==> src/rtl/pipeline_hazard_ctrl_pkg.sv <==
// Shared types and constants for the pipeline stall/flush sequencer.
package pipeline_hazard_ctrl_pkg;

  typedef enum logic {
    RUN      = 1'b0,
    DIV_BUSY = 1'b1
  } state_e;

  localparam logic [2:0] MEM_READ_NONE = 3'b000;

  typedef struct packed {
    logic pc_load;
    logic if_id_load;
    logic id_ex_load;
    logic if_id_flush;
    logic id_ex_flush;
    logic ex_mem_flush;
    logic div_start;
    logic div_abort;
  } ctrl_t;

  localparam ctrl_t BUBBLE_CTRL = ctrl_t'(8'h00);
  localparam ctrl_t CTRL_RESET  = ctrl_t'(8'b000_111_00);
  localparam ctrl_t CTRL_NORMAL = ctrl_t'(8'b111_000_00);
  localparam ctrl_t CTRL_SQUASH = ctrl_t'(8'b111_111_00);
  localparam ctrl_t CTRL_FREEZE = ctrl_t'(8'b000_001_00);
  localparam ctrl_t CTRL_LU     = ctrl_t'(8'b001_010_00);

endpackage

==> src/rtl/pipeline_hazard_ctrl_sat_counter.sv <==
// Width-parameterised saturating up-counter with asynchronous reset.
module sat_counter #(
  parameter int W = 16
) (
  input  logic         clk,
  input  logic         rst,
  input  logic         inc,
  output logic [W-1:0] count
);

  logic [W-1:0] count_q;
  logic [W-1:0] count_d;

  // Next count: step by one unless already at the top value.
  always_comb begin
    count_d = count_q;
    if (inc && (count_q != {W{1'b1}})) begin
      count_d = count_q + W'(1);
    end else begin
      count_d = count_q;
    end
  end

  // Counter register.
  always_ff @(posedge clk or posedge rst) begin
    if (rst) begin
      count_q <= '0;
    end else begin
      count_q <= count_d;
    end
  end

  assign count = count_q;

endmodule

==> src/rtl/pipeline_hazard_ctrl.sv <==
// Stall/flush sequencer: load-use stalls, taken-branch squash in MEM, and
// front-end freeze while a multi-cycle divide occupies EX.
module pipeline_hazard_ctrl
  import pipeline_hazard_ctrl_pkg::*;
#(
  parameter int REG_ADDR   = 5,
  parameter int DIV_CYCLES = 32,
  parameter int CNT_W      = 16
) (
  input  logic                clk,
  input  logic                rst,
  input  logic [REG_ADDR-1:0] if_id_rs1,
  input  logic [REG_ADDR-1:0] if_id_rs2,
  input  logic                if_id_uses_rs1,
  input  logic                if_id_uses_rs2,
  input  logic [REG_ADDR-1:0] id_ex_rd,
  input  logic [2:0]          id_ex_mem_read,
  input  logic                id_ex_is_div,
  input  logic                mem_redirect,
  output logic                pc_load,
  output logic                if_id_load,
  output logic                id_ex_load,
  output logic                if_id_flush,
  output logic                id_ex_flush,
  output logic                ex_mem_flush,
  output logic                div_start,
  output logic                div_abort,
  output logic                div_busy,
  output logic [CNT_W-1:0]    stall_cnt
);

  state_e     state_q, state_d;
  logic [7:0] div_cnt_q, div_cnt_d;
  ctrl_t      ctrl_s;
  ctrl_t      out_s;
  logic       lu_s;

  assign lu_s = (id_ex_mem_read != MEM_READ_NONE) && (id_ex_rd != '0) &&
                ((if_id_uses_rs1 && (id_ex_rd == if_id_rs1)) ||
                 (if_id_uses_rs2 && (id_ex_rd == if_id_rs2)));

  // Next state and control decode; redirect outranks everything because
  // anything younger than a taken branch is wrong-path.
  always_comb begin
    state_d   = state_q;
    div_cnt_d = div_cnt_q;
    ctrl_s    = BUBBLE_CTRL;
    case (state_q)
      RUN: begin
        if (mem_redirect) begin
          ctrl_s    = CTRL_SQUASH;
          div_cnt_d = 8'd0;
        end else if (id_ex_is_div) begin
          ctrl_s           = CTRL_FREEZE;
          ctrl_s.div_start = 1'b1;
          state_d          = DIV_BUSY;
          div_cnt_d        = 8'(DIV_CYCLES - 2);
        end else if (lu_s) begin
          ctrl_s = CTRL_LU;
        end else begin
          ctrl_s = CTRL_NORMAL;
        end
      end
      DIV_BUSY: begin
        if (mem_redirect) begin
          ctrl_s           = CTRL_SQUASH;
          ctrl_s.div_abort = 1'b1;
          state_d          = RUN;
          div_cnt_d        = 8'd0;
        end else if (div_cnt_q != 8'd0) begin
          ctrl_s    = CTRL_FREEZE;
          div_cnt_d = div_cnt_q - 8'd1;
        end else begin
          ctrl_s  = CTRL_NORMAL;
          state_d = RUN;
        end
      end
      default: begin
        ctrl_s    = CTRL_RESET;
        state_d   = RUN;
        div_cnt_d = 8'd0;
      end
    endcase
  end

  // Reset overrides the decoded controls immediately, not at the next edge.
  always_comb begin
    if (rst) begin
      out_s = CTRL_RESET;
    end else begin
      out_s = ctrl_s;
    end
  end

  // State and divide countdown registers.
  always_ff @(posedge clk or posedge rst) begin
    if (rst) begin
      state_q   <= RUN;
      div_cnt_q <= 8'd0;
    end else begin
      state_q   <= state_d;
      div_cnt_q <= div_cnt_d;
    end
  end

  assign pc_load      = out_s.pc_load;
  assign if_id_load   = out_s.if_id_load;
  assign id_ex_load   = out_s.id_ex_load;
  assign if_id_flush  = out_s.if_id_flush;
  assign id_ex_flush  = out_s.id_ex_flush;
  assign ex_mem_flush = out_s.ex_mem_flush;
  assign div_start    = out_s.div_start;
  assign div_abort    = out_s.div_abort;
  assign div_busy     = (state_q == DIV_BUSY) && !rst;

  sat_counter #(
    .W(CNT_W)
  ) u_stall_cnt (
    .clk  (clk),
    .rst  (rst),
    .inc  (!out_s.pc_load),
    .count(stall_cnt)
  );

endmodule

==> config.mk <==
export PLATFORM = asap7
export DESIGN_NAME = pipeline_hazard_ctrl
export DESIGN_NICKNAME = d
export VERILOG_FILES = /design/src/rtl/pipeline_hazard_ctrl_pkg.sv /design/src/rtl/pipeline_hazard_ctrl_sat_counter.sv /design/src/rtl/pipeline_hazard_ctrl.sv
export SDC_FILE = /design/constraint.sdc
export NUM_CORES = 1
export LEC_CHECK = 0
export BUFFER_PORTS_ARGS = -buffer_cell BUFx2_ASAP7_75t_R
export CAP_MARGIN = 20
export CORE_UTILIZATION = 48
export CORNER = BC
export DETAILED_ROUTE_END_ITERATION = 8
export GPL_TIMING_DRIVEN = 0
export PLACE_DENSITY = 0.79
export REMOVE_ABC_BUFFERS = 1
export SETUP_SLACK_MARGIN = 10.0
export SLEW_MARGIN = 30
export SYNTH_ARGS = -nofsm -noshare
export SYNTH_HDL_FRONTEND = slang
export SYNTH_SLANG_ARGS = --single-unit
export TNS_END_PERCENT = 5
==> constraint.sdc <==
# times in ps, capacitances in fF
create_clock -name clk -period 230 [get_ports clk]
set_input_delay 34.5 -clock clk [delete_from_list [all_inputs] [get_ports clk]]
set_output_delay 34.5 -clock clk [all_outputs]
set_load 5 [all_outputs]
# Word level (Yosys, flattened, before mapping)

Cells that the tools add are included.
Widths: inputs -> output; s select.

Add/sub/neg operators: 2
Equal/unequal tests: 5
Muxes and demuxes: 17
Bitwise operators: 1
Reductions and logical operators: 13

Operator list:

| operator              | count |
|---|---|
| $mux 8                | 10 |
| $pmux 8 s2            | 2 |
| $add 16x1->16 const B | 1 |
| $ne 16x16->1 const B  | 1 |
| $eq 5x5->1            | 2 |
| $reduce_bool 8->1     | 1 |
| $sub 8x1->8 const B   | 1 |
| $logic_and 1x1->1     | 6 |
| $reduce_bool 5->1     | 1 |
| $mux 1                | 4 |
| $ne 3x2->1 const B    | 1 |
| $ne 3x3->1 const B    | 1 |
| $reduce_bool 3->1     | 1 |
| $logic_not 1->1       | 2 |
| $pmux 1 s2            | 1 |
| $reduce_and 2->1      | 1 |
| $logic_or 1x1->1      | 1 |
| $not 1->1             | 1 |

Flip-flop bits (word level): 25
Input bits: 24
Output and inout bits: 25
Word-level logic and storage cells: 41

# Longest topological paths before layout

Gate-level depths: netlist of run 1.

Depth after elaboration: 11
Gate-level depth with buffers: 9
Gate-level depth less buffers: 6

# Hierarchy

From an unflattened synthesis of run 1, not the netlist that was laid out.

Cell total of the unflattened synthesis: 172
Area, all modules: 24.728 um2

Modules (own cells, without submodules):

| module               | times used | cells an instance | area an instance (um2) | sequential area each (um2) |
|---|---|---|---|---|
| sat_counter          | 1          | 91                | 13.297                 | 6.065 |
| pipeline_hazard_ctrl | 1          | 81                | 11.431                 | 3.412 |

# Worst setup path before layout of run 1

OpenSTA, ideal clock, no wires.

Path kind: flip-flop to output port
Start point: register div_cnt_q[0]
End point: output pc_load
Arrival: 215.7 ps
Data required time: 195.5 ps
Setup slack: -20.2 ps
Stages on the path, launching flop included: 8
Path buffers: 3
Path through: DFFASRHQNx1 -> AND4x2 -> AOI21x1 -> AO21x1 -> BUFx3 -> AOI211x1 -> BUFx6f -> BUFx2

Word-level cells in the longest chain between the ends: 5

RTL lines:

| what                   | line                        | RTL |
|---|---|---|
| start, declared        | pipeline_hazard_ctrl.sv:33  | `logic [7:0] div_cnt_q, div_cnt_d;` |
| start signal, assigned | pipeline_hazard_ctrl.sv:102 | `div_cnt_q <= div_cnt_d;` |
| $reduce_bool 8->1      | pipeline_hazard_ctrl.sv:70  | `end else if (div_cnt_q != 8'd0) begin` |
| $mux 8                 | pipeline_hazard_ctrl.sv:70  |  |
| $mux 8                 | pipeline_hazard_ctrl.sv:65  | `if (mem_redirect) begin` |
| $pmux 8 s2             | pipeline_hazard_ctrl.sv:48  | `case (state_q)` |
| $mux 8                 | pipeline_hazard_ctrl.sv:88  | `if (rst) begin` |
| end, declared          | pipeline_hazard_ctrl.sv:20  | `output logic pc_load,` |

Every way passes these cells.

# Worst setup path in the final report of run 1

Start point: register div_cnt_q[7]
End point: output if_id_load

Word-level cells in the longest chain between the ends: 5

RTL lines:

| what              | line                       | RTL |
|---|---|---|
| $reduce_bool 8->1 | pipeline_hazard_ctrl.sv:70 |  |
| $mux 8            | pipeline_hazard_ctrl.sv:70 |  |
| $mux 8            | pipeline_hazard_ctrl.sv:65 |  |
| $pmux 8 s2        | pipeline_hazard_ctrl.sv:48 |  |
| $mux 8            | pipeline_hazard_ctrl.sv:88 |  |
| end, declared     | pipeline_hazard_ctrl.sv:21 | `output logic if_id_load,` |

Every way passes these cells.

==> qor.json, run 1 <==
{
  "cell_internal_power_uw": 456.9,
  "rows": 25,
  "worst_slew_pin_slew_ps": 161.3,
  "viasPerCell": 5.847,
  "grtUsageTotal_pct": 7.307,
  "cts_buffer_depth": 2,
  "netlist.top_cell.by_area": "DFFASRHQNx1_ASAP7_75t_R",
  "kind_of_start_point_of_the_critical_path": "flop",
  "power.density_cell_area_nw_per_um2": 25620,
  "placeableCoreArea_um2": 46.66,
  "dp_cells": 278,
  "critPathRequiredTime_ps": 196,
  "power_switching_share_pct": 42.67,
  "critPathArrivalTime_ps": 197,
  "synth_cell_types": 31,
  "min_path_type": "primary input to flop",
  "cts_htree_levels": 1,
  "mappedNetlistArea_um2": 23.42,
  "crit_path_end_kind": "output pin",
  "tns_ps": -7.543,
  "grt_pass1_wl_um": 752,
  "p_sw_uw": 340.1,
  "vias": 1760,
  "timing.clock.skew_ps": 4.316,
  "number_of_global_route_vias_before_repair": 1762,
  "drcViolationCount": 0,
  "worst-setup-path-type": "flop to output pin",
  "cts_num_sinks": 25,
  "seq_area_frac_synth_pct": 40.47,
  "antenna-diode-count": 0,
  "synth-seq-cells": 25,
  "clkPwrFrac_pct": 9.5,
  "cts-root-buf": "BUFx2_ASAP7_75t_R",
  "power.share.combinational_pct": 56.5,
  "ys_top_cells_by_area": "DFFASRHQNx1_ASAP7_75t_R (40%), XNOR2x2_ASAP7_75t_R (7.5%), XNOR2x1_ASAP7_75t_R (6.7%), INVx1_ASAP7_75t_R (4.9%), OA21x2_ASAP7_75t_R (4.4%)",
  "post_route_cells_drive_above_1_share_pct": 44.62,
  "boundaryPins": 49,
  "period_needed_ps": 232.0,
  "die_width_um": 8.984,
  "port-buffer-count": 48,
  "die_height_um": 8.984,
  "design.die.area_um2": 80.71,
  "synth_common_cells": "INVx1_ASAP7_75t_R (26), DFFASRHQNx1_ASAP7_75t_R (25), OR3x1_ASAP7_75t_R (11), XNOR2x2_ASAP7_75t_R (11), OA21x2_ASAP7_75t_R (10)",
  "flow.area_growth_from_synthesis_pct": 32.88,
  "final_hold_viol_count": 0,
  "synthDominantCellAreaShare_pct": 40.47,
  "synth_async_sr_flop_share_pct": 100.0,
  "leakage_nw": 17.24,
  "post-route-period-util_pct": 100.8,
  "tritoncts.num_buffers": 3,
  "ys_dominant_reg_cell": "DFFASRHQNx1_ASAP7_75t_R",
  "drt-initial-drc-count": 39,
  "post_drt_wl_per_cell_um": 1.505,
  "dp_hpwl_um": 332.8,
  "cp_slowest_stage_delay_ps": 53,
  "relSlewSlack_pct": 49.59,
  "clock_latency_ps": 38,
  "ir_drop_v": 0.004632,
  "run_status": "finished, violations left",
  "postSynthCellCount": 162,
  "fin_nets": 276,
  "synthMostInstantiatedCell": "INVx1_ASAP7_75t_R",
  "drv.max_cap_violation_count": 0,
  "fill_cells": 244,
  "cts_tree": "done",
  "path_delay_family": "flip-flops",
  "crit_path_cell_trace": "AND4x1 -> AOI21x1 -> AO21x2 -> AOI211x1 -> BUFx3",
  "clk_transition_reported_paths_ps": 33,
  "grt_remaining_overflow": 0,
  "detail_route.wirelength_um": 453,
  "postSynthAreaPerCell_um2": 0.1445,
  "violated_checks": "setup timing",
  "starting_density_pct": 50.19,
  "detail_route.first_pass.iterations": 4,
  "timing.critical_path.buf_inv": 1,
  "max_transition_viols_final": 0,
  "route.antenna.remaining_nets": 0,
  "routabilityCongestion": 0.5229,
  "pin_count_of_the_biggest_net_entering_global_routing": 27,
  "critical-path-slowest-cell": "DFFASRHQNx1_ASAP7_75t_R",
  "final_cell_count_no_fill": 301,
  "setup_violations": 4,
  "worstPathMaxFanout": 3,
  "cts-hold-fix-buffers": 0,
  "total_power_of_the_final_layout_uw": 797.1,
  "yosys_warnings": 1,
  "unrepaired_setup_endpoints_after_global_routing": "true",
  "max_freq_ghz": 4.311,
  "seq_power_share_pct": 34.1,
  "worst_slack_ps": -1.954
}
## kinds of logic after synthesis
| family | count (synthesis) | share of synthesized area, % |
|---|---|---|
| other cells | 1 | 0.1868 |
| xor+xnor | 20 | 14.26 |
| buf+inv | 32 | 7.721 |
| compound gates | 31 | 14.57 |
| flops | 25 | 40.47 |
| simple gates | 53 | 22.79 |
## registers in the layout, indices dropped and copies added, names as in the netlist
name               cells
div_cnt_q              8
state_q                1
u_stall_cnt.count     16
## per-stage QoR
step | hold slack, ps | area [um2] | setup WS [ps] | utilization [%]
CTS | 14.32 | 30.78 | -5.110 | 65.97
finish | 14.06 | 31.11 | -1.954 | 66.69
floorplan | 41.33 | 23.79 | -70.23 | -
global route | 12.99 | 31.11 | -8.120 | 66.69
detailed placement | 43.61 | 28.75 | -54.66 | 61.63
global placement | 43.23 | 28.75 | -53.20 | 61.63
## power by group through the flow
stage	clock network, mW	logic, mW	registers [mW]
2_1_floorplan	0	0.304	0.286
3_3_place_gp	0	0.379	0.294
3_5_place_dp	0	0.383	0.294
4_1_cts	0.0754	0.444	0.271
5_1_grt	0.0792	0.467	0.276
6_report	0.0754	0.450	0.271
## final timing paths
path	from	end	slack (ps)	cells after the start
setup / recovery	div_cnt_q[7]	if_id_load	-2	5
hold / removal	id_ex_is_div	state_q	14	2
setup reg to reg	state_q	u_stall_cnt.count[3]	-2	7
hold reg to reg	div_cnt_q[7]	div_cnt_q[7]	45	1
max in group asynchronous	rst	u_stall_cnt.count[15]	159	2
min in group asynchronous	rst	div_cnt_q[1]	39	2
## repair_timing
| action | CTS | global route |
|---|---|---|
| pin swaps | 13 | 11 |
| gates resized for setup | 8 | 2 |
| cloned | 1 | 0 |
| setup buffers | 15 | 3 |
| setup endpoints to repair | 21 | 21 |
## area by class of cell
class	instances	area (um2)	share of cell area, %
clock buffers	3	0.2187	0.7029
multi-input cells	105	12.45	40.02
inverters	26	1.137	3.655
clock inverters	1	0.08748	0.2812
flip-flops and latches	25	9.477	30.46
tie cells	25	1.094	3.515
well taps	50	1.458	4.686
repair buffers	66	5.190	16.68
## routing by layer
metal  wire, um  global-route usage [%]  part of all wire, %  up-vias
M7            0                       0                    0        -
M6            0                       0                    0        0
M5           21                   3.077                  4.6        0
M4           50                   2.991                   11       24
M3          224                   14.73                   49      101
M2          156                   14.87                   34      950
M1            -                       -                    -      685
## cell usage in the layout, fill, tap and decap left out, types with 2 or more instances in the layout
cell                     instances
BUFx2_ASAP7_75t_R               47
INVx1_ASAP7_75t_R               26
DFFASRHQNx1_ASAP7_75t_R         25
TIEHIx1_ASAP7_75t_R             25
BUFx3_ASAP7_75t_R               21
OR3x1_ASAP7_75t_R               11
XNOR2x2_ASAP7_75t_R             11
OA21x2_ASAP7_75t_R              10
XNOR2x1_ASAP7_75t_R              9
AND3x1_ASAP7_75t_R               7
AOI21x1_ASAP7_75t_R              7
NOR2x1_ASAP7_75t_R               6
OR5x1_ASAP7_75t_R                4
AND2x2_ASAP7_75t_R               4
OR4x1_ASAP7_75t_R                4
AO21x1_ASAP7_75t_R               4
AND4x1_ASAP7_75t_R               3
OR4x2_ASAP7_75t_R                3
OR2x2_ASAP7_75t_R                3
OA211x2_ASAP7_75t_R              3
AO32x1_ASAP7_75t_R               2
NAND2x1_ASAP7_75t_R              2
NOR3x2_ASAP7_75t_R               2
OAI21x1_ASAP7_75t_R              2
No activity file was read; power rests on OpenSTA's default activity.
==> run 2, diff against run 1 <==
--- a/config.mk
+++ b/config.mk
@@ -13,7 +13,7 @@
 export GPL_TIMING_DRIVEN = 0
 export PLACE_DENSITY = 0.79
 export REMOVE_ABC_BUFFERS = 1
-export SETUP_SLACK_MARGIN = 10.0
+export SETUP_SLACK_MARGIN = 15.0
 export SLEW_MARGIN = 30
 export SYNTH_ARGS = -nofsm -noshare
 export SYNTH_HDL_FRONTEND = slang
==> run 2 against run 1 <==
  * Setup slack lost 0.69 ps
  * Clock power is essentially flat
  * The flow still finishes with violations (setup timing)
  * Largest cell class unchanged
  * Register-to-register slack is essentially flat
  * Largest power group unchanged
  * Clock-buffer cell count is the same
  * Critical path depth is the same
==> qor.json, run 2 (synthesized netlist as in run 1, its figures left out) <==
{
  "number_of_global_route_vias_before_repair": {"value": 1757, "change": "-0.28%"},
  "finish.instance_area": {"value": 31.11, "unit": "um2", "change": "unchanged"},
  "post-route-period-util": {"value": 101.1, "unit": "%", "change": "+0.30 points"},
  "detail_route.first_pass.iterations": {"value": 4, "change": "unchanged"},
  "worst-setup-path-type": "flop to output pin",
  "placement.cell_area": {"value": 28.75, "unit": "um2", "change": "unchanged"},
  "fill_cells": {"value": 244, "change": "unchanged"},
  "layout.cells.most_common_list": "BUFx2_ASAP7_75t_R (47), INVx1_ASAP7_75t_R (26), DFFASRHQNx1_ASAP7_75t_R (25), TIEHIx1_ASAP7_75t_R (25), BUFx3_ASAP7_75t_R (21)",
  "post_drt_wl_per_cell": {"value": 1.505, "unit": "um", "change": "unchanged"},
  "preCtsSetupSlack": {"value": -54.66, "unit": "ps", "change": "unchanged"},
  "layout_commonest_cell": "BUFx2_ASAP7_75t_R",
  "timing.reg2reg.setup_slack": {"value": -2, "unit": "ps", "change": "about the same"},
  "min_delay_path_depth": {"value": 2, "change": "unchanged"},
  "ff2ff_path_depth": {"value": 7, "change": "unchanged"},
  "dp_hpwl": {"value": 332.8, "unit": "um", "change": "unchanged"},
  "crit_path_start": "div_cnt_q[7]",
  "critPathRequiredTime": {"value": 196, "unit": "ps", "change": "about the same"},
  "worst_hold_margin": {"value": 14.38, "unit": "ps", "change": "+0.3205 ps"},
  "critical-path-slowest-cell": "DFFASRHQNx1_ASAP7_75t_R",
  "grtUsageTotal": {"value": 7.270, "unit": "%", "change": "-0.037 points"},
  "crit_path_cell_trace": "AND4x1 -> AOI21x1 -> AO21x2 -> AOI211x1 -> BUFx3",
  "antenna-diode-count": {"value": 0, "change": "unchanged"},
  "detail_route.wirelength": {"value": 453, "unit": "um", "change": "unchanged"},
  "critPathArrivalTime": {"value": 198, "unit": "ps", "change": "about the same"},
  "rr_endpoint": "u_stall_cnt.count[3]",
  "cts_num_sinks": {"value": 25, "change": "unchanged"},
  "area.sequential": {"value": 9.477, "unit": "um2", "change": "unchanged"},
  "pin_count_of_the_biggest_net_entering_global_routing": {"value": 27, "change": "unchanged"},
  "cts-hold-fix-buffers": {"value": 0, "change": "unchanged"},
  "boundaryPins": {"value": 49, "change": "unchanged"},
  "final_hold_viol_count": {"value": 0, "change": "unchanged"},
  "route.antenna.remaining_nets": {"value": 0, "change": "unchanged"},
  "cts-root-buf": "BUFx2_ASAP7_75t_R",
  "cts_tree": "done",
  "cp_slowest_stage_delay": {"value": 53, "unit": "ps", "change": "about the same"},
  "relSlewSlack": {"value": 49.50, "unit": "%", "change": "-0.096 points"},
  "max_freq": {"value": 4.298, "unit": "GHz", "change": "-0.29%"},
  "final_util": {"value": 66.69, "unit": "%", "change": "unchanged"},
  "drt-initial-drc-count": {"value": 44, "change": "+13%"},
  "design.die.area": {"value": 80.71, "unit": "um2", "change": "unchanged"},
  "dp_cells": {"value": 278, "change": "unchanged"},
  "drcViolationCount": {"value": 0, "change": "unchanged"},
  "unrepaired_setup_endpoints_after_global_routing": "true",
  "total_power_of_the_final_layout": {"value": 797.0, "unit": "uW", "change": "about the same"},
  "clk_transition_reported_paths": {"value": 33, "unit": "ps", "change": "about the same"},
  "drv.max_cap_violation_count": {"value": 0, "change": "unchanged"},
  "cts_htree_levels": {"value": 1, "change": "unchanged"},
  "ir_drop": {"value": 0.004592, "unit": "V", "change": "-0.87%"},
  "timing.critical_path.to": "if_id_load",
  "vias": {"value": 1760, "change": "unchanged"},
  "worst_slew_pin_slew": {"value": 161.6, "unit": "ps", "change": "+0.3079 ps"},
  "run_status": "finished, violations left",
  "min_path_type": "primary input to flop",
  "setup_violations": {"value": 4, "change": "unchanged"},
  "worst_slack": {"value": -2.640, "unit": "ps", "change": "-0.6860 ps"},
  "violated_checks": "setup timing",
  "max_transition_viols_final": {"value": 0, "change": "unchanged"},
  "grt_remaining_overflow": {"value": 0, "change": "unchanged"},
  "largest_register_ffs": {"value": 16, "change": "unchanged"},
  "crit_path_end_kind": "output pin",
  "clock_latency": {"value": 39, "unit": "ps", "change": "about the same"},
  "leakage": {"value": 17.24, "unit": "nW", "change": "unchanged"},
  "tritoncts.num_buffers": {"value": 3, "change": "unchanged"},
  "die_height": {"value": 8.984, "unit": "um", "change": "unchanged"},
  "cts_buffer_depth": {"value": 2, "change": "unchanged"},
  "fin_nets": {"value": 276, "change": "unchanged"},
  "final_cell_count_no_fill": {"value": 301, "change": "unchanged"},
  "port-buffer-count": {"value": 48, "change": "unchanged"},
  "routabilityCongestion": {"value": 0.5229, "change": "unchanged"},
  "period_needed": {"value": 232.6, "unit": "ps", "change": "+0.6860 ps"},
  "grt_pass1_wl": {"value": 749, "unit": "um", "change": "-0.40%"},
  "post_route_cells_drive_above_1_share": {"value": 44.62, "unit": "%", "change": "unchanged"},
  "rows": {"value": 25, "change": "unchanged"},
  "multi_input_combinational_cell_area": {"value": 12.45, "unit": "um2", "change": "unchanged"},
  "timing.clock.skew": {"value": 4.516, "unit": "ps", "change": "+0.1994 ps"},
  "tns": {"value": -9.056, "unit": "ps", "change": "-1.513 ps"},
  "starting_density": {"value": 50.19, "unit": "%", "change": "unchanged"},
  "die_width": {"value": 8.984, "unit": "um", "change": "unchanged"},
  "flow.area_growth_from_synthesis": {"value": 32.88, "unit": "%", "change": "unchanged"},
  "power.density_cell_area": {"value": 25610, "unit": "nW/um2", "change": "about the same"},
  "worstPathMaxFanout": {"value": 3, "change": "unchanged"},
  "crit-reg2reg-launch": "state_q",
  "kind_of_start_point_of_the_critical_path": "flop",
  "viasPerCell": {"value": 5.847, "change": "unchanged"},
  "placeableCoreArea": {"value": 46.66, "unit": "um2", "change": "unchanged"}
}
run 2: area by class of cell:
cell class	count	share of cell area, %
clock inverter	1	0.2812
inverter	26	3.655
clock buffer	3	0.7029
tap	50	4.686
multi-input combinational	105	40.02
timing repair buffer	66	16.68
sequential	25	30.46
tie	25	3.515
run 2: worst min-delay path by stage:
stage	endpoint	start	slack [ps]
finish	state_q	id_ex_is_div	14
global route	state_q	id_ex_is_div	13
CTS	state_q	id_ex_is_div	14
detailed placement	div_cnt_q[7]	div_cnt_q[7]	44
global placement	div_cnt_q[7]	div_cnt_q[7]	43
floorplan	div_cnt_q[7]	div_cnt_q[7]	41
run 2: critical path, delay by kind of cell, from the launching register on:
kind / cells / cell delay (ps)
AO/OA/AOI/OAI: 3 / 53
buffers and inverters: 1 / 23
flip-flops: 1 / 53
AND/OR/NAND/NOR: 1 / 30
run 2: power breakdown:
part,total [mW],switching [mW],internal [mW]
clock network,0.0754,0.0543,0.0211
registers,0.271,0.0458,0.226
logic,0.450,0.240,0.210
run 2: what timing repair did:
| item | 4_1_cts | 5_1_grt |
|---|---|---|
| cloned | 1 | 0 |
| setup endpoints to repair | 21 | 22 |
| resized for setup | 9 | 1 |
| pin swaps | 15 | 11 |
| setup buffers | 15 | 3 |
run 2: layer usage:
metal | up-vias | wire length (um) | global-route usage (%) | part of all wire (%)
M1 | 685 | - | - | -
M2 | 949 | 155 | 14.92 | 34
M3 | 102 | 225 | 14.53 | 50
M4 | 24 | 51 | 2.991 | 11
M5 | 0 | 21 | 3.077 | 4.6
M6 | 0 | 0 | 0 | 0
M7 | - | 0 | 0 | 0
==> run 3, diff against run 2 <==
--- a/config.mk
+++ b/config.mk
@@ -11,7 +11,7 @@
 export CORNER = BC
 export DETAILED_ROUTE_END_ITERATION = 8
 export GPL_TIMING_DRIVEN = 0
-export PLACE_DENSITY = 0.79
+export PLACE_DENSITY = 0.81
 export REMOVE_ABC_BUFFERS = 1
 export SETUP_SLACK_MARGIN = 15.0
 export SLEW_MARGIN = 30
==> run 3 against run 2 <==
  * The run still ends with setup timing unresolved
  * Setup slack improved by 1.5 ps
  * Design area fell by 0.47%
  * Critical path depth is the same
  * First-iteration DRC count decreased by 34%
  * Clock skew shrank 0.74 ps
  * Utilization shrank 0.31 points
  * Via count is 0.85% higher
  * Sequential share of layout area rose by 0.14 points
  * Global-route usage fell by 0.075 points
  * Critical endpoint is now ex_mem_flush
==> qor.json, run 3 (synthesized netlist as in run 1, its figures left out) <==
{
  "worst_slew_pin_slew": {"value": 161.5, "unit": "ps", "change": "-0.1236 ps"},
  "final_util": {"value": 66.38, "unit": "%", "change": "-0.31 points"},
  "largest_register_ffs": {"value": 16, "change": "unchanged"},
  "cts_tree": "done",
  "period_needed": {"value": 231.1, "unit": "ps", "change": "-1.531 ps"},
  "vias": {"value": 1775, "change": "+0.85%"},
  "worstPathMaxFanout": {"value": 6, "change": "+3"},
  "die_width": {"value": 8.984, "unit": "um", "change": "unchanged"},
  "die_height": {"value": 8.984, "unit": "um", "change": "unchanged"},
  "placeableCoreArea": {"value": 46.66, "unit": "um2", "change": "unchanged"},
  "critPathRequiredTime": {"value": 196, "unit": "ps", "change": "about the same"},
  "run_status": "finished, violations left",
  "antenna-diode-count": {"value": 0, "change": "unchanged"},
  "viasPerCell": {"value": 5.956, "change": "+1.9%"},
  "layout.cells.most_common_list": "BUFx2_ASAP7_75t_R (47), INVx1_ASAP7_75t_R (26), DFFASRHQNx1_ASAP7_75t_R (25), TIEHIx1_ASAP7_75t_R (25), BUFx3_ASAP7_75t_R (18)",
  "power.density_cell_area": {"value": 26160, "unit": "nW/um2", "change": "+2.1%"},
  "crit_path_end_kind": "output pin",
  "max_freq": {"value": 4.327, "unit": "GHz", "change": "+0.66%"},
  "post_route_cells_drive_above_1_share": {"value": 43.95, "unit": "%", "change": "-0.67 points"},
  "drv.max_cap_violation_count": {"value": 0, "change": "unchanged"},
  "cts-root-buf": "BUFx2_ASAP7_75t_R",
  "layout_commonest_cell": "BUFx2_ASAP7_75t_R",
  "total_power_of_the_final_layout": {"value": 810.1, "unit": "uW", "change": "+1.7%"},
  "violated_checks": "setup timing",
  "unrepaired_setup_endpoints_after_global_routing": "true",
  "area.sequential": {"value": 9.477, "unit": "um2", "change": "unchanged"},
  "crit_path_start": "state_q",
  "drcViolationCount": {"value": 0, "change": "unchanged"},
  "port-buffer-count": {"value": 48, "change": "unchanged"},
  "final_hold_viol_count": {"value": 0, "change": "unchanged"},
  "grt_pass1_wl": {"value": 744, "unit": "um", "change": "-0.67%"},
  "worst-setup-path-type": "flop to output pin",
  "number_of_global_route_vias_before_repair": {"value": 1668, "change": "-5.1%"},
  "max_transition_viols_final": {"value": 0, "change": "unchanged"},
  "grtUsageTotal": {"value": 7.196, "unit": "%", "change": "-0.075 points"},
  "flow.area_growth_from_synthesis_pct": 32.26,
  "detail_route.first_pass.iterations": {"value": 2, "change": "-2"},
  "pin_count_of_the_biggest_net_entering_global_routing": {"value": 27, "change": "unchanged"},
  "cts_htree_levels": {"value": 1, "change": "unchanged"},
  "detail_route.wirelength": {"value": 435, "unit": "um", "change": "-4.0%"},
  "critPathArrivalTime": {"value": 197, "unit": "ps", "change": "-2 ps"},
  "route.antenna.remaining_nets": {"value": 0, "change": "unchanged"},
  "min_path_type": "primary input to flop",
  "multi_input_combinational_cell_area": {"value": 12.45, "unit": "um2", "change": "unchanged"},
  "clk_transition_reported_paths": {"value": 30, "unit": "ps", "change": "-3 ps"},
  "worst_slack": {"value": -1.109, "unit": "ps", "change": "+1.531 ps"},
  "cts_buffer_depth": {"value": 2, "change": "unchanged"},
  "timing.clock.skew": {"value": 3.773, "unit": "ps", "change": "-0.7428 ps"},
  "design.die.area": {"value": 80.71, "unit": "um2", "change": "unchanged"},
  "dp_hpwl": {"value": 324.6, "unit": "um", "change": "-2.5%"},
  "timing.hold.worst.start": "id_ex_is_div",
  "routabilityCongestion": {"value": 0.5296, "change": "+1.3%"},
  "drt-initial-drc-count": {"value": 29, "change": "-34%"},
  "clock_latency": {"value": 37, "unit": "ps", "change": "-2 ps"},
  "post_drt_wl_per_cell": {"value": 1.460, "unit": "um", "change": "-3.0%"},
  "leakage": {"value": 17.07, "unit": "nW", "change": "-0.97%"},
  "kind_of_start_point_of_the_critical_path": "flop",
  "setup_violations": {"value": 2, "change": "-2"},
  "boundaryPins": {"value": 49, "change": "unchanged"},
  "relSlewSlack": {"value": 49.53, "unit": "%", "change": "about the same"},
  "rows": {"value": 25, "change": "unchanged"},
  "starting_density": {"value": 50.19, "unit": "%", "change": "unchanged"},
  "crit-reg2reg-launch": "u_stall_cnt.count[4]",
  "tritoncts.num_buffers": {"value": 3, "change": "unchanged"},
  "grt_remaining_overflow": {"value": 0, "change": "unchanged"},
  "fill_cells": {"value": 246, "change": "+0.82%"},
  "ir_drop": {"value": 0.005555, "unit": "V", "change": "+21%"},
  "post-route-period-util": {"value": 100.5, "unit": "%", "change": "-0.67 points"},
  "cts_num_sinks": {"value": 25, "change": "unchanged"},
  "fin_nets": {"value": 273, "change": "-1.1%"}
}
-- run 3: cell count changes in the layout (fill, tap and decap cells not counted) --
cell,previous run,this run
BUFx6f_ASAP7_75t_R,1,0
BUFx5_ASAP7_75t_R,0,1
BUFx12_ASAP7_75t_R,0,1
INVx4_ASAP7_75t_R,1,0
BUFx3_ASAP7_75t_R,21,18
-- run 3: per-layer routing --
layer | vias up | global-route usage (%) | wire length, um
M5 | 0 | 3.242 | 26
M7 | - | 0 | 0
M3 | 95 | 13.64 | 208
M2 | 976 | 15.15 | 152
M4 | 24 | 3.305 | 48
M1 | 680 | - | -
M6 | 0 | 0 | 0
-- run 3: timing repair --
action                                  in CTS  in global routing
pin swaps                                   17                  7
gates cloned                                 1                  0
gates resized for setup                      8                  1
setup buffers                               15                  0
hold buffers                                 0                  0
endpoints found under the setup margin      21                 22
-- run 3: area by class of cell --
class | count | area share (%)
tap | 50 | 4.708
timing repair buffer | 63 | 15.82
inverter | 26 | 3.672
multi-input combinational | 105 | 40.21
clock buffer | 4 | 1.460
sequential | 25 | 30.60
tie | 25 | 3.531
-- run 3: final timing paths --
check | to | slack (ps) | depth (start not counted)
worst max-delay path | ex_mem_flush | -1 | 5
worst min-delay path | div_cnt_q[7] | 27 | 4
worst max register to register | u_stall_cnt.count[3] | -0.7 | 6
worst min register to register | u_stall_cnt.count[12] | 44 | 1
max in group asynchronous | div_cnt_q[5] | 157 | 2
min in group asynchronous | state_q | 39 | 2
-- run 3: stage by stage --
| step | hold WS, ps | instances | TNS (ps) | area, um2 | setup WS [ps] |
|---|---|---|---|---|---|
| CTS | 26.05 | 298 | -2.282 | 30.97 | -0.8877 |
| finish | 26.82 | 298 | -1.788 | 30.97 | -1.109 |
| floorplan | 41.33 | 180 | -971.1 | 23.79 | -70.23 |
| global route | 26.17 | 298 | -46.66 | 30.97 | -9.319 |
| detailed placement | 43.86 | 278 | -799.1 | 28.75 | -54.06 |
| global placement | 43.16 | 278 | -802.6 | 28.75 | -54.15 |
-- run 3: where the power goes --
group	leakage, nW	switching [mW]	internal, mW
combinational	13.8	0.237	0.205
clock	0.359	0.0496	0.0474
sequential	2.92	0.0459	0.226
-- run 3: worst max-delay path: stages, from the launching register on --
cell and delay (ps):
DFFASRHQNx1_ASAP7_75t_R 55, INVx1_ASAP7_75t_R 29, AND3x1_ASAP7_75t_R 27, AOI21x1_ASAP7_75t_R 9, OR3x1_ASAP7_75t_R 21, BUFx2_ASAP7_75t_R 19
